The PDK used here is ASAP7 with modified .lib files: the timing, capacitance and power values were changed, while the .lef, .gds and wire RC files are unchanged. All results below are for the modified .lib, and differ from what the original PDK gives.

[config.mk]
export PLATFORM = asap7
export DESIGN_NAME = mmu_req_sync_buffer
export DESIGN_NICKNAME = d
export VERILOG_FILES = /design/src/rtl/mmu_req_sync_buffer.sv
export SDC_FILE = /design/constraint.sdc
export NUM_CORES = 1
export LEC_CHECK = 0
export BC_NLDM_LIB_FILES = /design/modified/asap7sc7p5t_AO_RVT_FF_nldm_211120.lib /design/modified/asap7sc7p5t_INVBUF_RVT_FF_nldm_220122.lib /design/modified/asap7sc7p5t_OA_RVT_FF_nldm_211120.lib /design/modified/asap7sc7p5t_SIMPLE_RVT_FF_nldm_211120.lib /design/modified/asap7sc7p5t_SEQ_RVT_FF_nldm_220123.lib
export BUFFER_PORTS_ARGS = -buffer_cell BUFx3_ASAP7_75t_R
export CORE_MARGIN = 1
export CORE_UTILIZATION = 60
export CORNER = BC
export DETAILED_ROUTE_END_ITERATION = 12
export GPL_ROUTABILITY_DRIVEN = 1
export PLACE_DENSITY = 0.82
export SYNTH_ARGS = -nofsm -noshare
export SYNTH_HDL_FRONTEND = slang
export SYNTH_SLANG_ARGS = --single-unit
[constraint.sdc]
# times in ps, capacitances in fF
create_clock -name clk -period 240 [get_ports clk]
set_input_delay 24 -clock clk [delete_from_list [all_inputs] [get_ports clk]]
set_output_delay 24 -clock clk [all_outputs]
set_load 0.5 [all_outputs]
[src/rtl/mmu_req_sync_buffer.sv]
// mmu_req_sync_buffer
//   Brings two-phase request tokens from the asynchronous MMU FIFO stage into
//   the clocked MMU domain. The tokens are buffered in a small circular FIFO and
//   presented to the TLB lookup on a valid/ready interface.
//
//   A multi-flop synchronizer carries i_drive into the domain. A token is
//   pending while the synchronized drive phase differs from drv_seen. The
//   token is captured when a slot is free, and each capture toggles o_free.
//
// Configuration:
//   MMU_REQ_SYNC_3FF_EN  when defined, the synchronizer has 3 flops instead of 2
//                        (empty-to-output latency 4 clocks instead of 3).
//
// Ports:
//   clk      clock of the MMU synchronous domain
//   rst      synchronous active-high reset
//   i_drive  two-phase request from upstream (asynchronous)
//   i_data   bundled request data; stable until the matching o_free toggle
//   o_free   two-phase acknowledge; toggles once per captured token
//   o_valid  FIFO head valid
//   o_data   FIFO head data
//   i_ready  consumer accepts the head when o_valid && i_ready
//   o_level  occupancy, 0..DEPTH
module mmu_req_sync_buffer #(
    parameter int unsigned DATA_W = 52,
    parameter int unsigned DEPTH  = 4
) (
    input  logic                       clk,
    input  logic                       rst,
    input  logic                       i_drive,
    input  logic [DATA_W-1:0]          i_data,
    output logic                       o_free,
    output logic                       o_valid,
    output logic [DATA_W-1:0]          o_data,
    input  logic                       i_ready,
    output logic [$clog2(DEPTH):0]     o_level
);

    localparam int unsigned PTR_W = $clog2(DEPTH);
    localparam int unsigned LVL_W = PTR_W + 1;
    localparam logic [LVL_W-1:0] LVL_FULL = LVL_W'(DEPTH);

`ifdef MMU_REQ_SYNC_3FF_EN
    localparam int unsigned SYNC_N = 3;
`else
    localparam int unsigned SYNC_N = 2;
`endif

    // sync_q[0] is the only flop that samples i_drive.
    logic [SYNC_N-1:0] sync_q;
    logic              sync_out;
    logic              drv_seen_q;
    logic              free_q;
    logic [PTR_W-1:0]  wr_ptr_q;
    logic [PTR_W-1:0]  rd_ptr_q;
    logic [LVL_W-1:0]  level_q;
    logic [LVL_W-1:0]  level_d;
    logic [DATA_W-1:0] mem_q [DEPTH];

    logic token_pend;
    logic rd_en;
    logic wr_en;

    assign sync_out   = sync_q[SYNC_N-1];
    assign token_pend = sync_out ^ drv_seen_q;
    assign o_valid    = (level_q != '0);
    assign rd_en      = o_valid && i_ready;
    // When full, a pending token can still be captured in the cycle that pops the head.
    assign wr_en      = token_pend && ((level_q != LVL_FULL) || rd_en);

    assign o_data  = mem_q[rd_ptr_q];
    assign o_level = level_q;
    assign o_free  = free_q;

    always_comb begin
        level_d = level_q;
        unique case ({wr_en, rd_en})
            2'b10:   level_d = level_q + LVL_W'(1);
            2'b01:   level_d = level_q - LVL_W'(1);
            default: level_d = level_q;
        endcase
    end

    always_ff @(posedge clk) begin
        if (rst) begin
            sync_q     <= '0;
            drv_seen_q <= 1'b0;
            free_q     <= 1'b0;
            wr_ptr_q   <= '0;
            rd_ptr_q   <= '0;
            level_q    <= '0;
        end else begin
            sync_q  <= {sync_q[SYNC_N-2:0], i_drive};
            level_q <= level_d;
            if (wr_en) begin
                wr_ptr_q   <= wr_ptr_q + PTR_W'(1);
                drv_seen_q <= sync_out;
                free_q     <= ~free_q;
            end
            if (rd_en) begin
                rd_ptr_q <= rd_ptr_q + PTR_W'(1);
            end
        end
    end

    // Storage needs no reset; o_valid masks stale contents.
    always_ff @(posedge clk) begin
        if (!rst && wr_en) begin
            mem_q[wr_ptr_q] <= i_data;
        end
    end

endmodule

[asap7_excerpts/config.mk]
# Some lines of asap7/config.mk
# A value set with ?= is a default, which the design's own settings replace.
export DONT_USE_CELLS          = *x1p*_ASAP7* *xp*_ASAP7*
export DONT_USE_CELLS          += SDF* ICG*
export IO_PLACER_H             ?= M4
export IO_PLACER_V             ?= M5
export PLACE_DENSITY ?= 0.60
export MIN_ROUTING_LAYER       ?= M2
export MIN_CLK_ROUTING_LAYER   ?= M4
export MAX_ROUTING_LAYER       ?= M7
[asap7_excerpts/tech.lef]
# Some lines of asap7/lef/asap7_tech_1x_201209.lef
LAYER M2
  TYPE ROUTING ;
  DIRECTION HORIZONTAL ;
  WIDTH 0.018 ;
  PITCH 0.045 0.036 ;
END M2
LAYER M3
  TYPE ROUTING ;
  DIRECTION VERTICAL ;
  PITCH 0.036 ;
  WIDTH 0.018 ;
END M3
LAYER M4
  TYPE ROUTING ;
  DIRECTION HORIZONTAL ;
  PITCH 0.048 ;
  WIDTH 0.024 ;
END M4
LAYER M5
  TYPE ROUTING ;
  DIRECTION VERTICAL ;
  PITCH 0.048 ;
  WIDTH 0.024 ;
END M5
LAYER M6
  TYPE ROUTING ;
  DIRECTION HORIZONTAL ;
  PITCH 0.064 ;
  WIDTH 0.032 ;
END M6
LAYER M7
  TYPE ROUTING ;
  DIRECTION VERTICAL ;
  PITCH 0.064 ;
  WIDTH 0.032 ;
  TYPE ROUTING ;
  DIRECTION VERTICAL ;
END M7
# Some lines of asap7/lef/asap7sc7p5t_28_R_1x_220121a.lef
SITE asap7sc7p5t
  CLASS CORE ;
  SIZE 0.054 BY 0.270 ;
END asap7sc7p5t
[asap7_excerpts/setRC.tcl]
# Some lines of asap7/setRC.tcl
# Resistance in kohm and capacitance in fF, per um of wire. Final timing uses extracted values instead.
set_layer_rc -layer M2 -resistance 4.62311E-02 -capacitance 1.84542E-01
set_layer_rc -layer M3 -resistance 3.63251E-02 -capacitance 1.53955E-01
set_layer_rc -layer M4 -resistance 2.03083E-02 -capacitance 1.89434E-01
set_layer_rc -layer M5 -resistance 1.93005E-02 -capacitance 1.71593E-01
set_layer_rc -layer M6 -resistance 1.18619E-02 -capacitance 1.76146E-01
set_layer_rc -layer M7 -resistance 1.25311E-02 -capacitance 1.47030E-01
set_wire_rc -signal -resistance 3.23151E-02 -capacitance 1.73323E-01
set_wire_rc -clock -resistance 5.13971E-02 -capacitance 1.44549E-01
[asap7_excerpts/modified/cells.lib]
/* Modified .lib (not the original ASAP7 values) */
/* An excerpt, not the whole library; the values are the modified ones that the flow read. Cells:
   for some kinds of gate, the type with the most instances after synthesis of run 1. It also covers
   part of the worst setup path after layout of run 1. Delay tables are given for some arcs of that
   path, cut to the rows and columns near its slews and loads. Of an arc's conditions, only those
   that set its delay on the path are kept. Further tables are examples, with their first few index
   points only. Units and nominal conditions, the same in each file, are given once. Everything else
   is left out. */
/* /design/modified/asap7sc7p5t_AO_RVT_FF_nldm_211120.lib (modified) */
library (asap7sc7p5t_AO_RVT_FF_nldm_211120) {
  delay_model : table_lookup;
  capacitive_load_unit (1,ff);
  leakage_power_unit : "1pW";
  time_unit : "1ps";
  voltage_unit : "1V";
  nom_voltage : 0.77;
  lu_table_template (delay_template_7x7_x1) {
    variable_1 : input_net_transition;
    variable_2 : total_output_net_capacitance;
  }
  power_lut_template (power_template_7x7_x1) {
    variable_1 : input_transition_time;
    variable_2 : total_output_net_capacitance;
  }
  cell (AO21x1_ASAP7_75t_R) {
    area : 0.08748;
    leakage_power () {
      value : 77.0942;
    }
    pin (Y) {
      direction : output;
      function : "(A1 * A2) + (B)";
      timing () {
        related_pin : "B";
        timing_sense : positive_unate;
        timing_type : combinational;
        when : "(!A1 * A2)";
        cell_fall (delay_template_7x7_x1) {
          index_1 ("5, 10");
          index_2 ("0.72, 1.44");
          values ( \
            "13.1876, 15.1086", \
            "14.1686, 16.0912" \
          );
        }
      }
      internal_power () {
        related_pin : "B";
        when : "(!A1 * !A2)";
        rise_power (power_template_7x7_x1) {
          index_1 ("5, 10");
          index_2 ("0.72, 1.44");
          values ( \
            "0.105879, 0.11086", \
            "0.100795, 0.104893" \
          );
        }
      }
    }
    pin (A1) {
      direction : input;
      capacitance : 0.76261;
    }
    pin (A2) {
      direction : input;
      capacitance : 0.780033;
    }
    pin (B) {
      direction : input;
      capacitance : 0.780389;
    }
  }
}
/* /design/modified/asap7sc7p5t_INVBUF_RVT_FF_nldm_220122.lib (modified) */
library (asap7sc7p5t_INVBUF_RVT_FF_nldm_211120) {
  lu_table_template (delay_template_7x7_x1) {
    variable_1 : input_net_transition;
    variable_2 : total_output_net_capacitance;
  }
  cell (BUFx12f_ASAP7_75t_R) {
    area : 0.26244;
    pin (Y) {
      direction : output;
      function : "A";
      timing () {
        related_pin : "A";
        timing_sense : positive_unate;
        timing_type : combinational;
        cell_fall (delay_template_7x7_x1) {
          index_1 ("20, 40, 80");
          index_2 ("11.52, 23.04, 46.08");
          values ( \
            "19.9302, 23.0911, 28.649", \
            "24.6916, 27.9572, 33.6119", \
            "31.378, 34.8258, 40.6507" \
          );
        }
      }
    }
    pin (A) {
      direction : input;
      capacitance : 2.47166;
    }
  }
  cell (BUFx2_ASAP7_75t_R) {
    area : 0.0729;
    leakage_power () {
      value : 102.635;
    }
    pin (Y) {
      direction : output;
      function : "A";
    }
    pin (A) {
      direction : input;
      capacitance : 0.54819;
    }
  }
  cell (BUFx3_ASAP7_75t_R) {
    area : 0.08748;
    pin (Y) {
      direction : output;
      function : "A";
      timing () {
        related_pin : "A";
        timing_sense : positive_unate;
        timing_type : combinational;
        cell_fall (delay_template_7x7_x1) {
          index_1 ("5, 10");
          index_2 ("1.44, 2.88");
          values ( \
            "13.0276, 14.7507", \
            "14.7544, 16.4789" \
          );
        }
      }
    }
    pin (A) {
      direction : input;
      capacitance : 0.658837;
    }
  }
  cell (BUFx6f_ASAP7_75t_R) {
    area : 0.1458;
    pin (Y) {
      direction : output;
      function : "A";
      timing () {
        related_pin : "A";
        timing_sense : positive_unate;
        timing_type : combinational;
        cell_fall (delay_template_7x7_x1) {
          index_1 ("10, 20, 40, 80");
          index_2 ("5.76, 11.52");
          values ( \
            "16.033, 18.9872", \
            "19.3506, 22.2507", \
            "24.1713, 27.2058", \
            "30.9586, 34.2221" \
          );
        }
      }
    }
    pin (A) {
      direction : input;
      capacitance : 1.2665;
    }
  }
  cell (INVx1_ASAP7_75t_R) {
    area : 0.04374;
    leakage_power () {
      value : 27.7238;
    }
    pin (Y) {
      direction : output;
      function : "!A";
      timing () {
        related_pin : "A";
        timing_sense : negative_unate;
        timing_type : combinational;
        cell_rise (delay_template_7x7_x1) {
          index_1 ("5, 10, 20");
          index_2 ("0.72, 1.44");
          values ( \
            "4.16993, 5.75549", \
            "5.35659, 7.10565", \
            "7.03594, 9.35923" \
          );
        }
      }
    }
    pin (A) {
      direction : input;
      capacitance : 0.635856;
    }
  }
}
/* /design/modified/asap7sc7p5t_OA_RVT_FF_nldm_211120.lib (modified) */
library (asap7sc7p5t_OA_RVT_FF_nldm_211120) {
  lu_table_template (delay_template_7x7_x1) {
    variable_1 : input_net_transition;
    variable_2 : total_output_net_capacitance;
  }
  cell (OA211x2_ASAP7_75t_R) {
    area : 0.11664;
    pin (Y) {
      direction : output;
      function : "(A1 * B * C) + (A2 * B * C)";
      timing () {
        related_pin : "A2";
        timing_sense : positive_unate;
        timing_type : combinational;
        cell_fall (delay_template_7x7_x1) {
          index_1 ("10, 20, 40");
          index_2 ("1.44, 2.88");
          values ( \
            "23.3219, 26.0802", \
            "26.3505, 29.1091", \
            "31.9323, 34.6682" \
          );
        }
      }
    }
    pin (A1) {
      direction : input;
      capacitance : 0.541166;
    }
    pin (A2) {
      direction : input;
      capacitance : 0.570419;
    }
    pin (B) {
      direction : input;
      capacitance : 0.437017;
    }
    pin (C) {
      direction : input;
      capacitance : 0.447261;
    }
  }
  cell (OA21x2_ASAP7_75t_R) {
    area : 0.10206;
    leakage_power () {
      value : 114.841;
    }
    pin (Y) {
      direction : output;
      function : "(A1 * B) + (A2 * B)";
    }
    pin (A1) {
      direction : input;
      capacitance : 0.618357;
    }
    pin (A2) {
      direction : input;
      capacitance : 0.64849;
    }
    pin (B) {
      direction : input;
      capacitance : 0.636321;
    }
  }
}
/* /design/modified/asap7sc7p5t_SIMPLE_RVT_FF_nldm_211120.lib (modified) */
library (asap7sc7p5t_SIMPLE_RVT_FF_nldm_250407) {
  lu_table_template (delay_template_7x7) {
    variable_1 : input_net_transition;
    variable_2 : total_output_net_capacitance;
  }
  power_lut_template (power_template_7x7) {
    variable_1 : input_transition_time;
    variable_2 : total_output_net_capacitance;
  }
  cell (AND3x1_ASAP7_75t_R) {
    area : 0.08748;
    cell_leakage_power : 54.1651;
    leakage_power () {
      value : 54.1651;
    }
    pin (Y) {
      direction : output;
      function : "(A * B * C)";
      timing () {
        related_pin : "A";
        timing_sense : positive_unate;
        timing_type : combinational;
        cell_rise (delay_template_7x7) {
          index_1 ("5, 10");
          index_2 ("0.72, 1.44");
          values ( \
            "14.431, 16.7764", \
            "15.5814, 17.9138" \
          );
        }
      }
      internal_power () {
        related_pin : "C";
        rise_power (power_template_7x7) {
          index_1 ("5, 10");
          index_2 ("0.72, 1.44");
          values ( \
            "0.315049, 0.323604", \
            "0.305759, 0.314222" \
          );
        }
      }
    }
    pin (A) {
      direction : input;
      capacitance : 0.718654;
    }
    pin (B) {
      direction : input;
      capacitance : 0.673692;
    }
    pin (C) {
      direction : input;
      capacitance : 0.709959;
    }
  }
  cell (NAND2x1_ASAP7_75t_R) {
    area : 0.08748;
    cell_leakage_power : 43.0835;
    leakage_power () {
      value : 43.0835;
    }
    pin (Y) {
      direction : output;
      function : "(!A) + (!B)";
      timing () {
        related_pin : "A";
        timing_sense : negative_unate;
        timing_type : combinational;
        cell_rise (delay_template_7x7) {
          index_1 ("5, 10, 20");
          index_2 ("0.72, 1.44");
          values ( \
            "7.21209, 9.0742", \
            "8.7364, 10.6096", \
            "11.4337, 13.6625" \
          );
        }
      }
    }
    pin (A) {
      direction : input;
      capacitance : 0.949502;
    }
    pin (B) {
      direction : input;
      capacitance : 0.950884;
    }
  }
  cell (NOR2x1_ASAP7_75t_R) {
    area : 0.08748;
    cell_leakage_power : 45.4142;
    leakage_power () {
      value : 45.4142;
    }
    pin (Y) {
      direction : output;
      function : "(!A * !B)";
      timing () {
        related_pin : "A";
        timing_sense : negative_unate;
        timing_type : combinational;
        cell_rise (delay_template_7x7) {
          index_1 ("5, 10");
          index_2 ("0.72, 1.44");
          values ( \
            "4.11866, 5.26536", \
            "4.85846, 6.04176" \
          );
        }
      }
    }
    pin (A) {
      direction : input;
      capacitance : 0.969602;
    }
    pin (B) {
      direction : input;
      capacitance : 0.982729;
    }
  }
  cell (OR3x1_ASAP7_75t_R) {
    area : 0.08748;
    cell_leakage_power : 64.0699;
    leakage_power () {
      value : 64.0699;
    }
    pin (Y) {
      direction : output;
      function : "(A) + (B) + (C)";
      timing () {
        related_pin : "A";
        timing_sense : positive_unate;
        timing_type : combinational;
        cell_rise (delay_template_7x7) {
          index_1 ("5, 10");
          index_2 ("0.72, 1.44, 2.88");
          values ( \
            "7.68886, 9.2909, 12.2937", \
            "8.77199, 10.3761, 13.3846" \
          );
        }
      }
    }
    pin (A) {
      direction : input;
      capacitance : 0.810582;
    }
    pin (B) {
      direction : input;
      capacitance : 0.760352;
    }
    pin (C) {
      direction : input;
      capacitance : 0.801372;
    }
  }
  cell (XNOR2x2_ASAP7_75t_R) {
    area : 0.16038;
    cell_leakage_power : 106.512;
    leakage_power () {
      value : 106.512;
    }
    pin (Y) {
      direction : output;
      function : "(A * B) + (!A * !B)";
      timing () {
        related_pin : "A";
        timing_sense : non_unate;
        timing_type : combinational;
        cell_rise (delay_template_7x7) {
          index_1 ("5, 10");
          index_2 ("1.44, 2.88, 5.76");
          values ( \
            "23.6382, 26.2231, 30.8638", \
            "24.9554, 27.5464, 32.1824" \
          );
        }
      }
    }
    pin (A) {
      direction : input;
      capacitance : 1.3528;
    }
    pin (B) {
      direction : input;
      capacitance : 1.26792;
    }
  }
}
/* /design/modified/asap7sc7p5t_SEQ_RVT_FF_nldm_220123.lib (modified) */
library (asap7sc7p5t_SEQ_RVT_FF_nldm_220123) {
  lu_table_template (delay_template_7x7) {
    variable_1 : input_net_transition;
    variable_2 : total_output_net_capacitance;
  }
  power_lut_template (passive_power_template_7x1) {
    variable_1 : input_transition_time;
  }
  cell (DFFHQNx1_ASAP7_75t_R) {
    area : 0.2916;
    leakage_power () {
      value : 131.107;
    }
    pin (QN) {
      direction : output;
      function : "IQN";
    }
    pin (CLK) {
      direction : input;
      capacitance : 0.52723;
      internal_power () {
        when : "(!D * !QN)";
        fall_power (passive_power_template_7x1) {
          index_1 ("5, 10");
          values ( \
            "0.759136, 0.753008" \
          );
        }
      }
    }
    pin (D) {
      direction : input;
      capacitance : 0.627563;
    }
    ff (IQN,IQNN) {
      clocked_on : "CLK";
      next_state : "!D";
    }
  }
  cell (DFFHQNx3_ASAP7_75t_R) {
    area : 0.32076;
    pin (QN) {
      direction : output;
      function : "IQN";
      timing () {
        related_pin : "CLK";
        timing_sense : non_unate;
        timing_type : rising_edge;
        cell_fall (delay_template_7x7) {
          index_1 ("10, 20");
          index_2 ("2.88, 5.76, 11.52");
          values ( \
            "51.7563, 57.2, 65.7176", \
            "54.559, 60.0038, 68.5229" \
          );
        }
      }
    }
    pin (CLK) {
      direction : input;
      capacitance : 0.527396;
    }
    pin (D) {
      direction : input;
      capacitance : 0.627857;
    }
    ff (IQN,IQNN) {
      clocked_on : "CLK";
      next_state : "!D";
    }
  }
}
The following results are with the modified .lib, not the original.
# Yosys cells after proc, flatten, opt, wreduce, memory -nomap -nowiden
# Memory sizes are Yosys's and may differ from the RTL's. A register that Yosys moved wholly into a read port is not among the register bits.
# Cells that the tools add are included.
# Widths: inputs -> output; s select.
# totals
regBits	11
ramBits	208
inputBits	56
output_inout_bits	57
memories	1
# op_classes
n_addsub	4
n_eq_ne	3
muxes	5
bitwise_logic	2
reduce_logical	7
# memory_table
memory	depth	word_bits	rd	rd_clocked_by_memory_dff	write_ports	line_no	rtl
mem_q	4	52	1	1	1	58	logic [DATA_W-1:0] mem_q [DEPTH];
# ops
operator	n
$pmux 3 s2	1
$add 2x1->2 const B	2
$mux 2	2
$add 3x1->3 const B	1
$logic_and 1x1->1	3
$ne 3x3->1 const B	1
$reduce_bool 3->1	1
$sub 3x1->3 const B	1
$eq 2x1->1 const B	1
$eq 2x2->1 const B	1
$mux 1	2
$reduce_bool 2->1	1
$logic_not 1->1	1
$logic_or 1x1->1	1
$not 1->1	1
$xor 1x1->1	1

# Depth between registers and ports, before layout
# Gate-level depths: netlist of run 1.
# logic_depth
depth_word	7
ltp_mapped	8

# Worst setup path after synthesis of run 1
# OpenSTA, ideal clock, no wires.
# synth_path
path_kind	register to register
start	register sync_q[1]
end	memory mem_q[1][41]
arrival_ps	179.2
setup_slack_ps	45.6
stages_incl_launch_ff	7
path_buffers	2
period_less_slack_ps	194.4
path_cell_list	DFFHQNx1 XOR2x1 OA211x2 BUFx6f NAND2x2 BUFx2 AO21x2
# synth_between
elab_chain_len	5
# synth_rtl
item	line_no	rtl
start, declared	50	logic [SYNC_N-1:0] sync_q;
start signal, assigned	93	sync_q <= {sync_q[SYNC_N-2:0], i_drive};
$xor 1x1->1	65	assign token_pend = sync_out ^ drv_seen_q;
$logic_and 1x1->1	69	assign wr_en = token_pend && ((level_q != LVL_FULL) || rd_en);
$logic_and 1x1->1	108	if (!rst && wr_en) begin
$mux 1	108	
$mux 1 (implied by the code)	109	mem_q[wr_ptr_q] <= i_data;
end, declared	58	
# No other way between the ends.

# The excerpt's cells in the synthesized netlist of run 1
# synth_cells_by_type
cell_type	n	total_area_um2
AO21x1	240	20.995
DFFHQNx1	221	64.444
INVx1	165	7.217
AND3x1	109	9.535
NAND2x1	107	9.360
BUFx2	60	4.374
NOR2x1	55	4.811
OA21x2	54	5.511
OA211x2	53	6.182
BUFx3	21	1.837
BUFx6f	10	1.458
BUFx12f	7	1.837
OR3x1	6	0.525
XNOR2x2	4	0.642
types not in the excerpt (14)	103	11.679
all cells	1215	150.407

# Cell delays on the worst setup path of the routed design of run 1
# Loads are pin plus wire capacitance. Wire resistance can move a delay away from a plain table lookup.
# layout_launch
path_kind	register to output
launch_clk_at_ps	76.3
# layout_path_arcs
cell_type	pins	edges	input_wire_delay_ps	input_slew_ps	load_fF	arc_delay_ps
DFFHQNx3	CLK to QN	rise to fall	0.0	13.0	8.05	61.2
BUFx12f	A to Y	fall to fall	0.4	33.3	18.94	22.1
BUFx6f	A to Y	fall to fall	8.5	30.8	10.23	23.3
OA211x2	A2 to Y	fall to fall	2.8	17.3	0.83	24.4
AO21x1	B to Y	fall to fall	0.1	9.5	1.34	15.6
BUFx3	A to Y	fall to fall	0.2	9.9	0.96	14.1
# layout_path_end
arrival_ps	249.2
required_time_ps	216.0
setup_slack_ps	-33.2

The following results are with the modified .lib, not the original.
==> results of run 1 <==
worst min path at each step:
stage,startpoint,to,cells past startpoint
global route,i_data[40],mem_q[0][40]$_DFFE_PP_,5
finish,i_data[26],mem_q[0][26]$_DFFE_PP_,5
global placement,sync_q[0]$_SDFF_PP0_,sync_q[1]$_SDFF_PP0_,1
detailed placement,sync_q[0]$_SDFF_PP0_,sync_q[1]$_SDFF_PP0_,1
CTS,i_data[39],mem_q[3][39]$_DFFE_PP_,5
floorplan,i_drive,sync_q[0]$_SDFF_PP0_,1
what timing repair did:
action / 4_1_cts / 5_1_grt
gates cloned: 6 / 5
pin swaps: 4 / 8
resized for setup: 25 / 16
hold buffers: 229 / 12
setup endpoints to repair: 52 / 61
endpoints found under the hold margin: 221 / 12
setup buffers: 1 / 4
registers in the layout, indices dropped and copies added (netlist names), named ones only:
name        count
o_level         3
drv_seen_q      1
mem_q         208
sync_q          2
rd_ptr_q        2
wr_ptr_q        2
o_free          1
synth_stat cells, types with 4 or more instances:
| cell type | n |
|---|---|
| XNOR2x2 | 4 |
| BUFx12f | 7 |
| BUFx2 | 60 |
| DFFHQNx1 | 221 |
| BUFx6f | 10 |
| AOI21x1 | 55 |
| AND3x1 | 109 |
| AO21x2 | 24 |
| INVx1 | 165 |
| NOR2x1 | 55 |
| OA21x2 | 54 |
| AND2x2 | 8 |
| OR3x1 | 6 |
| AO21x1 | 240 |
| NAND2x1 | 107 |
| OA211x2 | 53 |
| BUFx3 | 21 |
power groups by stage:
stage               sequential, mW  combinational (mW)  clock [mW]
floorplan                     2.14                1.00           0
global placement              2.15                1.27           0
detailed placement            2.16                1.29           0
CTS                           2.11                1.42        1.07
global route                  2.13                1.51        1.12
finish                        2.12                1.45        1.07
layer usage:
metal / vias up / global-route usage, % / part of all wire (%)
M7: - / 0 / 0
M1: 4671 / - / -
M3: 816 / 26.2 / 52
M4: 108 / 2.35 / 12
M6: 0 / 0 / 0
M2: 6229 / 27.2 / 34
M5: 0 / 2.15 / 2.4
cell families after synthesis:
kind of cell,after synthesis,synth area share (%)
AND/OR/NAND/NOR,294,17.3
XOR/XNOR,5,0.543
flip-flops,221,42.8
AO/OA/AOI/OAI,430,28.0
buffers and inverters,265,11.3
critical path, delay by kind of cell, from the launching register on:
kind | cells | cell delay (ps)
flip-flops | 1 | 61
buffers and inverters | 3 | 59
AO/OA/AOI/OAI | 2 | 40
final cells by class:
cell class | instances | area (um2)
multi-input combinational | 729 | 69.4
sequential | 221 | 64.5
fill | 1086 | 60.1
timing repair buffer | 407 | 36.5
inverter | 165 | 7.22
clock buffer | 43 | 5.80
tap | 116 | 3.38
==> impl_metrics.toml, run 1 <==
[outcome]
status = "finished, violations left"
violations = "setup timing"

[power]
vdd_drop_max_mv = 11.2
p_per_area_mw_per_mm2 = 24900
swShare_pct = 26.8
pwr-share-seq_pct = 45.7
intPower_mw = 3.40
p_comb_share_pct = 31.2
total_power_mw = 4.64
pwr-share-clk_pct = 23.2
power.leakage_nw = 119
netSwitchingPower_mw = 1.24

[drt]
wl_m3_um = 1730
wl_per_cell_um = 1.99
viasPerCell = 7.03
wirelength_um = 3350
vias = 11800
drt_first_pass_iters = 4
drc = 0
initialDrtViolationCount = 217
drt-m2-wl_um = 1140
m4_length_um = 393
drtAntennaViolNets = 0

[floorplan]
die_w_um = 17.8
placementRows = 58
start_util_pct = 60.9
die-height_um = 17.8
dieArea_um2 = 318
core_um2 = 247
pin_count = 113

[placement]
place_congestion = 0.539
dpl-instance-area_um2 = 159
portBuffers = 112
dp_cells = 1381
post-dp-hpwl_um = 1770
place_ws_ps = 20.8

[global_route]
grt_pass1_wl_um = 5170
grt_overflow = 0
grt_pass1_vias = 11000
track_usage_pct = 12.0
grt_max_degree = 61

[timing]
period_share_pct = 114
timing.final.setup_violations = 52
finClkSkew_ps = 5.56
timing.final.ws_setup_ps = -33.2
worstMarginPinSlew_ps = 102
finalSetupTns_ps = -1407
max_freq_mhz = 3660
slew_headroom_pct = 68.2
finalCriticalPeriod_ps = 273
rsz0062_at_grt = "true"
drv_slew = 0
whs_ps = 2.47
hold_viol = 0

[clock_network]
cts_tree = "built"
numClockSinks = 221
cts.path.max_buffers = 3
ctsRootBufferMaster = "BUFx4"
numCtsBuffers = 27
cts.clk_slew.worst_paths_ps = 13
clock_latency_ps = 77
h-tree-depth = 1

[run]
drv_cap = 0

[critical_path]
crit_chain = "BUFx12f > BUFx6f > OA211x2 > AO21x1 > BUFx3"
start_kind = "flop"
r2r_end = "mem_q[0][33]$_DFFE_PP_"
cp_slowest_cell = "DFFHQNx3"
required_ps = 216
reg2reg_from = "sync_q[1]$_SDFF_PP0_"
worstPathMaxFanout = 10
r2r_setup_slack_ps = 9
worstSetupPathType = "reg2out"
end_kind = "output port"
crit_path_end = "o_data[20]"
critPathArrivalTime_ps = 249
worst_path_largest_cell_delay_ps = 61
r2r_cells = 7

[logic_synthesis]
syn_avg_cell_area_um2 = 0.124
synth.top_cell.area_share_pct = 42.8
ys_seq_elements = 221
ys_seq_area_share_pct = 42.8
synth_flop_cell = "DFFHQNx1"
synth_cell_type_count = 28
yosys_warnings = 1
postSynthCellCount = 1215
netlist_area_um2 = 150
synth_top_area_cell = "DFFHQNx1"
synth_fp_nets = 1271
ys_top_cells_by_area = "DFFHQNx1 (43%), AO21x1 (14%), AND3x1 (6.3%), NAND2x1 (6.2%), INVx1 (4.8%)"
async_flop_share_pct = 0

[cells_and_area]
final_common_cell = "BUFx2"
fin_nets = 1607
drive_above_1_share_pct = 38.7
fin_area_um2 = 187
syn2layout_area_growth_pct = 24.2
instances_no_fill = 1681
layout_common_cells = "BUFx2 (254), AO21x1 (240), DFFHQNx1 (218), INVx1 (165), BUFx3 (129)"
antennaDiodeCount = 0
finish.utilization_pct = 75.6

[worst_hold_path]
hold_path_class = "in2reg"
No activity file was read; power rests on OpenSTA's default activity.
==> inputs of run 2 (changes only) <==
--- a/config.mk
+++ b/config.mk
@@ -7,11 +7,12 @@
 export LEC_CHECK = 0
 export BC_NLDM_LIB_FILES = /design/modified/asap7sc7p5t_AO_RVT_FF_nldm_211120.lib /design/modified/asap7sc7p5t_INVBUF_RVT_FF_nldm_220122.lib /design/modified/asap7sc7p5t_OA_RVT_FF_nldm_211120.lib /design/modified/asap7sc7p5t_SIMPLE_RVT_FF_nldm_211120.lib /design/modified/asap7sc7p5t_SEQ_RVT_FF_nldm_220123.lib
 export BUFFER_PORTS_ARGS = -buffer_cell BUFx3_ASAP7_75t_R
-export CORE_MARGIN = 1
+export CORE_MARGIN = 1.5
 export CORE_UTILIZATION = 60
 export CORNER = BC
 export DETAILED_ROUTE_END_ITERATION = 12
 export GPL_ROUTABILITY_DRIVEN = 1
+export HOLD_SLACK_MARGIN = 3.0
 export PLACE_DENSITY = 0.82
 export SYNTH_ARGS = -nofsm -noshare
 export SYNTH_HDL_FRONTEND = slang
The following results are with the modified .lib, not the original.
==> run 2 against run 1 <==
  * The flow still finishes with violations (setup timing)
  * Non-clock buffer count increased by 27
  * Wire length increased by 1.7%
  * Global-route usage fell by 1.1 points
  * Worst hold slack better by 4.7 ps
  * Flip-flop and latch count unchanged
  * Power is 2.1% higher
  * Via count increased by 1.2%
  * Utilization rose by 0.86 points
  * Critical endpoint is now o_data[3]
  * Largest cell class unchanged
  * Highest routed layer unchanged
==> impl_metrics.toml, run 2 (synthesis gave the netlist of run 1 again) <==
[outcome]
status = "finished, violations left"
violations = "setup timing"

[timing]
period_share_pct = 112
timing.final.setup_violations = 52
slew_headroom_pct = 65.4
finalSetupTns_ps = -1346
worstMarginPinSlew_ps = 111
finalCriticalPeriod_ps = 270
timing.final.ws_setup_ps = -30.0
max_freq_mhz = 3700
drv_slew = 0
finClkSkew_ps = 4.32
rsz0062_at_grt = "true"
hold_viol = 0

[cells_and_area]
largest_register_ffs = 208
fill_cells = 1113
instances_no_fill = 1712
syn2layout_area_growth_pct = 25.6
regMostFlops = "mem_q"
layout_common_cells = "BUFx2 (285), AO21x1 (240), DFFHQNx1 (219), INVx1 (165), BUFx3 (123)"
antennaDiodeCount = 0
final_common_cell = "BUFx2"
fin_nets = 1634
drive_above_1_share_pct = 39.7

[power]
power.leakage_nw = 119
p_per_area_mw_per_mm2 = 25100
intPower_mw = 3.47
p_comb_share_pct = 30.7
swShare_pct = 26.7
pwr-share-seq_pct = 44.7
vdd_drop_max_mv = 10.6
pwr-share-clk_pct = 24.7
total_power_mw = 4.74
netSwitchingPower_mw = 1.27

[drt]
initialDrtViolationCount = 325
drc = 0
viasPerCell = 6.99
vias = 12000
wl_m3_um = 1780
wl_per_cell_um = 1.99
drt_first_pass_iters = 4
m4_length_um = 379
drt-m2-wl_um = 1150
drtAntennaViolNets = 0
wirelength_um = 3400

[critical_path]
crit_path_frequent_cell = "BUFx6f"
worst_path_largest_cell_delay_ps = 56
cp_slowest_cell = "DFFHQNx3"
critPathArrivalTime_ps = 246
crit_chain = "BUFx6f > BUFx6f > NAND2x1 > OA211x2 > AO21x1 > BUFx3"
required_ps = 216
end_kind = "output port"
start_kind = "flop"
worstPathMaxFanout = 21
worstSetupPathType = "reg2out"

[global_route]
grt_overflow = 0
grt_pass1_wl_um = 5330
grt_pass1_vias = 11200
track_usage_pct = 10.9
grt_max_degree = 69

[clock_network]
h-tree-depth = 1
ctsRootBufferMaster = "BUFx4"
clock_latency_ps = 77
cts.clk_slew.worst_paths_ps = 13
numCtsBuffers = 27
cts_tree = "built"
numClockSinks = 221
cts.path.max_buffers = 3

[floorplan]
core_um2 = 247
dieArea_um2 = 355
start_util_pct = 60.9
die-height_um = 18.8
placementRows = 58
die_w_um = 18.8
pin_count = 113

[worst_hold_path]
hold_path_class = "in2reg"

[placement]
place_ws_ps = 22.6
post-dp-hpwl_um = 1830
place_congestion = 0.540
portBuffers = 112
dp_cells = 1380

[run]
drv_cap = 0
[run 2: cell types whose count changed in the layout (fill, tap and decap cells not counted), moves of 2 or more]
cell and change:
BUFx3 -6, NAND2x1 +2, BUFx2 +31, BUFx16f -2, NAND2x2 -2, INVx3 +2
BUFx4f +7
[run 2: cell type report]
cell class	count	area [um2]	area share [%]
clock inverters	2	0.146	0.0772
repair buffers	434	38.0	20.1
multi-input cells	729	69.2	36.7
inverters	165	7.22	3.82
clock buffers	45	6.40	3.39
well taps	116	3.38	1.79
flip-flops and latches	221	64.5	34.1
[run 2: power by group through the flow]
stage	clock, mW	combinational, mW	sequential (mW)
floorplan	0	1.00	2.14
global placement	0	1.28	2.15
detailed placement	0	1.29	2.16
CTS	1.17	1.43	2.11
global route	1.21	1.51	2.13
finish	1.17	1.45	2.12
[run 2: worst max-delay path: cells and delay by family (launching register included)]
family / cells / cell delay, ps
buffers and inverters: 3 / 59
flip-flops: 1 / 56
AO/OA/AOI/OAI: 2 / 41
AND/OR/NAND/NOR: 1 / 8
[run 2: repair_timing]
action / CTS / global route
endpoints found under the setup margin: 52 / 52
gates resized for setup: 28 / 18
cloned: 0 / 9
hold buffers: 273 / 0
hold endpoints to repair: 221 / 0
setup buffers: 3 / 0
[run 2: layer usage]
layer | vias up | GRT usage, % | share of wire, %
M1 | 4731 | - | -
M2 | 6269 | 24.1 | 34
M3 | 852 | 24.2 | 52
M4 | 111 | 2.02 | 11
M5 | 0 | 2.16 | 2.7
M6 | 0 | 0 | 0
M7 | - | 0 | 0
[run 2: stage by stage]
stage          hold WS (ps)  area, um2  utilization, %
2_1_floorplan          24.9        150               -
3_3_place_gp           29.8        159            64.4
3_5_place_dp           30.2        159            64.4
4_1_cts                4.29        187            75.8
5_1_grt                3.86        189            76.5
6_report               7.13        189            76.5
[run 2: final timing paths]
kind                                               from                       to  slack, ps  depth (start not counted)
worst min register to register   mem_q[2][27]$_DFFE_PP_   mem_q[2][27]$_DFFE_PP_         42                          2
worst min-delay path                                rst  o_level[1]$_SDFFE_PP0P_          7                          6
worst max register to register  drv_seen_q$_SDFFE_PP0P_   mem_q[3][26]$_DFFE_PP_          6                          6
worst max-delay path                               flop                o_data[3]        -30                          6
==> inputs of run 3 (changes only) <==
--- a/config.mk
+++ b/config.mk
@@ -6,7 +6,7 @@
 export NUM_CORES = 1
 export LEC_CHECK = 0
 export BC_NLDM_LIB_FILES = /design/modified/asap7sc7p5t_AO_RVT_FF_nldm_211120.lib /design/modified/asap7sc7p5t_INVBUF_RVT_FF_nldm_220122.lib /design/modified/asap7sc7p5t_OA_RVT_FF_nldm_211120.lib /design/modified/asap7sc7p5t_SIMPLE_RVT_FF_nldm_211120.lib /design/modified/asap7sc7p5t_SEQ_RVT_FF_nldm_220123.lib
-export BUFFER_PORTS_ARGS = -buffer_cell BUFx3_ASAP7_75t_R
+export BUFFER_PORTS_ARGS = -buffer_cell BUFx2_ASAP7_75t_R
 export CORE_MARGIN = 1.5
 export CORE_UTILIZATION = 60
 export CORNER = BC
The following results are with the modified .lib, not the original.
==> run 3 against run 2 <==
  * Power fell by 1.7%
  * Cell area fell by 0.93%
  * Critical path type unchanged
  * The run still ends with setup timing unresolved
  * First-iteration DRC count fell by 3.7%
  * Worst hold slack got worse by 1.3 ps
  * Wire length rose by 2.7%
  * Non-clock buffer count rose by 6
  * Sequential share of layout area rose by 0.33 points
  * Final cell count rose by 0.35%
  * Maximum frequency rose by 0.44%
  * Clock skew rose by 1.6 ps
==> impl_metrics.toml, run 3 (synthesis gave the netlist of run 1 again) <==
[cells_and_area]
seqCellArea_um2 = 64.5
largest_register_ffs = 208
finish.utilization_pct = 75.8
fill_cells = 1090
instances_no_fill = 1718
syn2layout_area_growth_pct = 24.4
drive_above_1_share_pct = 39.8
antennaDiodeCount = 0
final_common_cell = "BUFx2"
layout_common_cells = "BUFx2 (373), AO21x1 (240), DFFHQNx1 (218), INVx1 (165), AND3x1 (109)"
fin_nets = 1639
multi_input_comb_area_um2 = 69.0
fin_area_um2 = 187
regMostFlops = "mem_q"

[global_route]
grt_pass1_wl_um = 5410
grt_max_degree = 78
grt_pass1_vias = 11300
grt_overflow = 0
track_usage_pct = 11.1

[timing]
drv_slew = 0
finalSetupTns_ps = -1287
slew_headroom_pct = 68.4
max_freq_mhz = 3720
period_share_pct = 112
finalCriticalPeriod_ps = 269
timing.final.ws_setup_ps = -28.8
timing.final.setup_violations = 52
worstMarginPinSlew_ps = 101
hold_viol = 0
rsz0062_at_grt = "true"
whs_ps = 5.78
finClkSkew_ps = 5.91

[drt]
drc = 0
wirelength_um = 3490
initialDrtViolationCount = 313
vias = 12200
wl_per_cell_um = 2.03
drt_first_pass_iters = 4
drtAntennaViolNets = 0
viasPerCell = 7.11

[critical_path]
worstPathMaxFanout = 17
worstSetupPathType = "reg2out"
crit_chain = "BUFx4f > BUFx6f > OA211x2 > AO21x1 > BUFx2"
critPathArrivalTime_ps = 245
end_kind = "output port"
cp_top_family = "buffers and inverters"
start_kind = "flop"
required_ps = 216
cp_slowest_cell = "DFFHQNx3"
worst_path_largest_cell_delay_ps = 59
path_buf_inv = 3

[power]
total_power_mw = 4.66
power.leakage_nw = 116
p_per_area_mw_per_mm2 = 24900
vdd_drop_max_mv = 9.02

[clock_network]
cts.path.max_buffers = 3
numCtsBuffers = 26
clock_latency_ps = 77
ctsRootBufferMaster = "BUFx4"
cts.clk_slew.worst_paths_ps = 13
cts_tree = "built"
numClockSinks = 221
h-tree-depth = 1

[floorplan]
dieArea_um2 = 355
pin_count = 113
core_um2 = 247
die-height_um = 18.8
placementRows = 58
die_w_um = 18.8
start_util_pct = 60.9

[placement]
post-dp-hpwl_um = 1830
portBuffers = 112
dp_cells = 1377
place_congestion = 0.525
dpl-instance-area_um2 = 157
place_ws_ps = 26.3

[outcome]
status = "finished, violations left"
violations = "setup timing"

[run]
drv_cap = 0

[worst_hold_path]
hold_path_class = "in2reg"
## run 3: cell type report
cell class / instances / share of cell area (%)
Inverter: 165 / 3.86
Clock buffer: 45 / 3.30
Sequential cell: 221 / 34.5
Tap cell: 116 / 1.81
Multi-Input combinational cell: 729 / 36.9
Clock inverter: 2 / 0.0779
Timing Repair Buffer: 440 / 19.6
## run 3: layer usage
layer | vias up | GRT usage [%] | wire length, um
M3 | 867 | 24.6 | 1810
M2 | 6490 | 24.4 | 1170
M1 | 4741 | - | -
M6 | 0 | 0 | 0
M4 | 110 | 2.34 | 416
M5 | 0 | 2.25 | 93
M7 | - | 0 | 0
## run 3: where the power goes
group / leakage, nW / internal, mW / switching [mW]
sequential: 30.3 / 1.91 / 0.202
combinational: 79.4 / 0.850 / 0.560
clock: 6.00 / 0.629 / 0.502
total: 116 / 3.39 / 1.26
## run 3: final timing paths
| check | startpoint | depth (start not counted) | slack, ps | endpoint |
|---|---|---|---|---|
| max | flop | 5 | -29 | o_data[38] |
| min | i_data[22] | 5 | 6 | mem_q[3][22]$_DFFE_PP_ |
| max reg2reg | drv_seen_q$_SDFFE_PP0P_ | 7 | 2 | mem_q[2][31]$_DFFE_PP_ |
| min reg2reg | mem_q[2][11]$_DFFE_PP_ | 2 | 42 | mem_q[2][11]$_DFFE_PP_ |
## run 3: timing repair
action                     in CTS  in global routing
hold buffers                  272                  1
gates cloned                    4                  4
gates resized for setup        43                 17
hold endpoints to repair      221                  1
setup buffers                   3                 10
setup endpoints to repair      52                 96
pin swaps                       0                  3
## run 3: worst min-delay path, cell delays in order
cell and delay, ps:
BUFx2 11, BUFx2 13, BUFx2 14, BUFx2 17, AO21x1 14
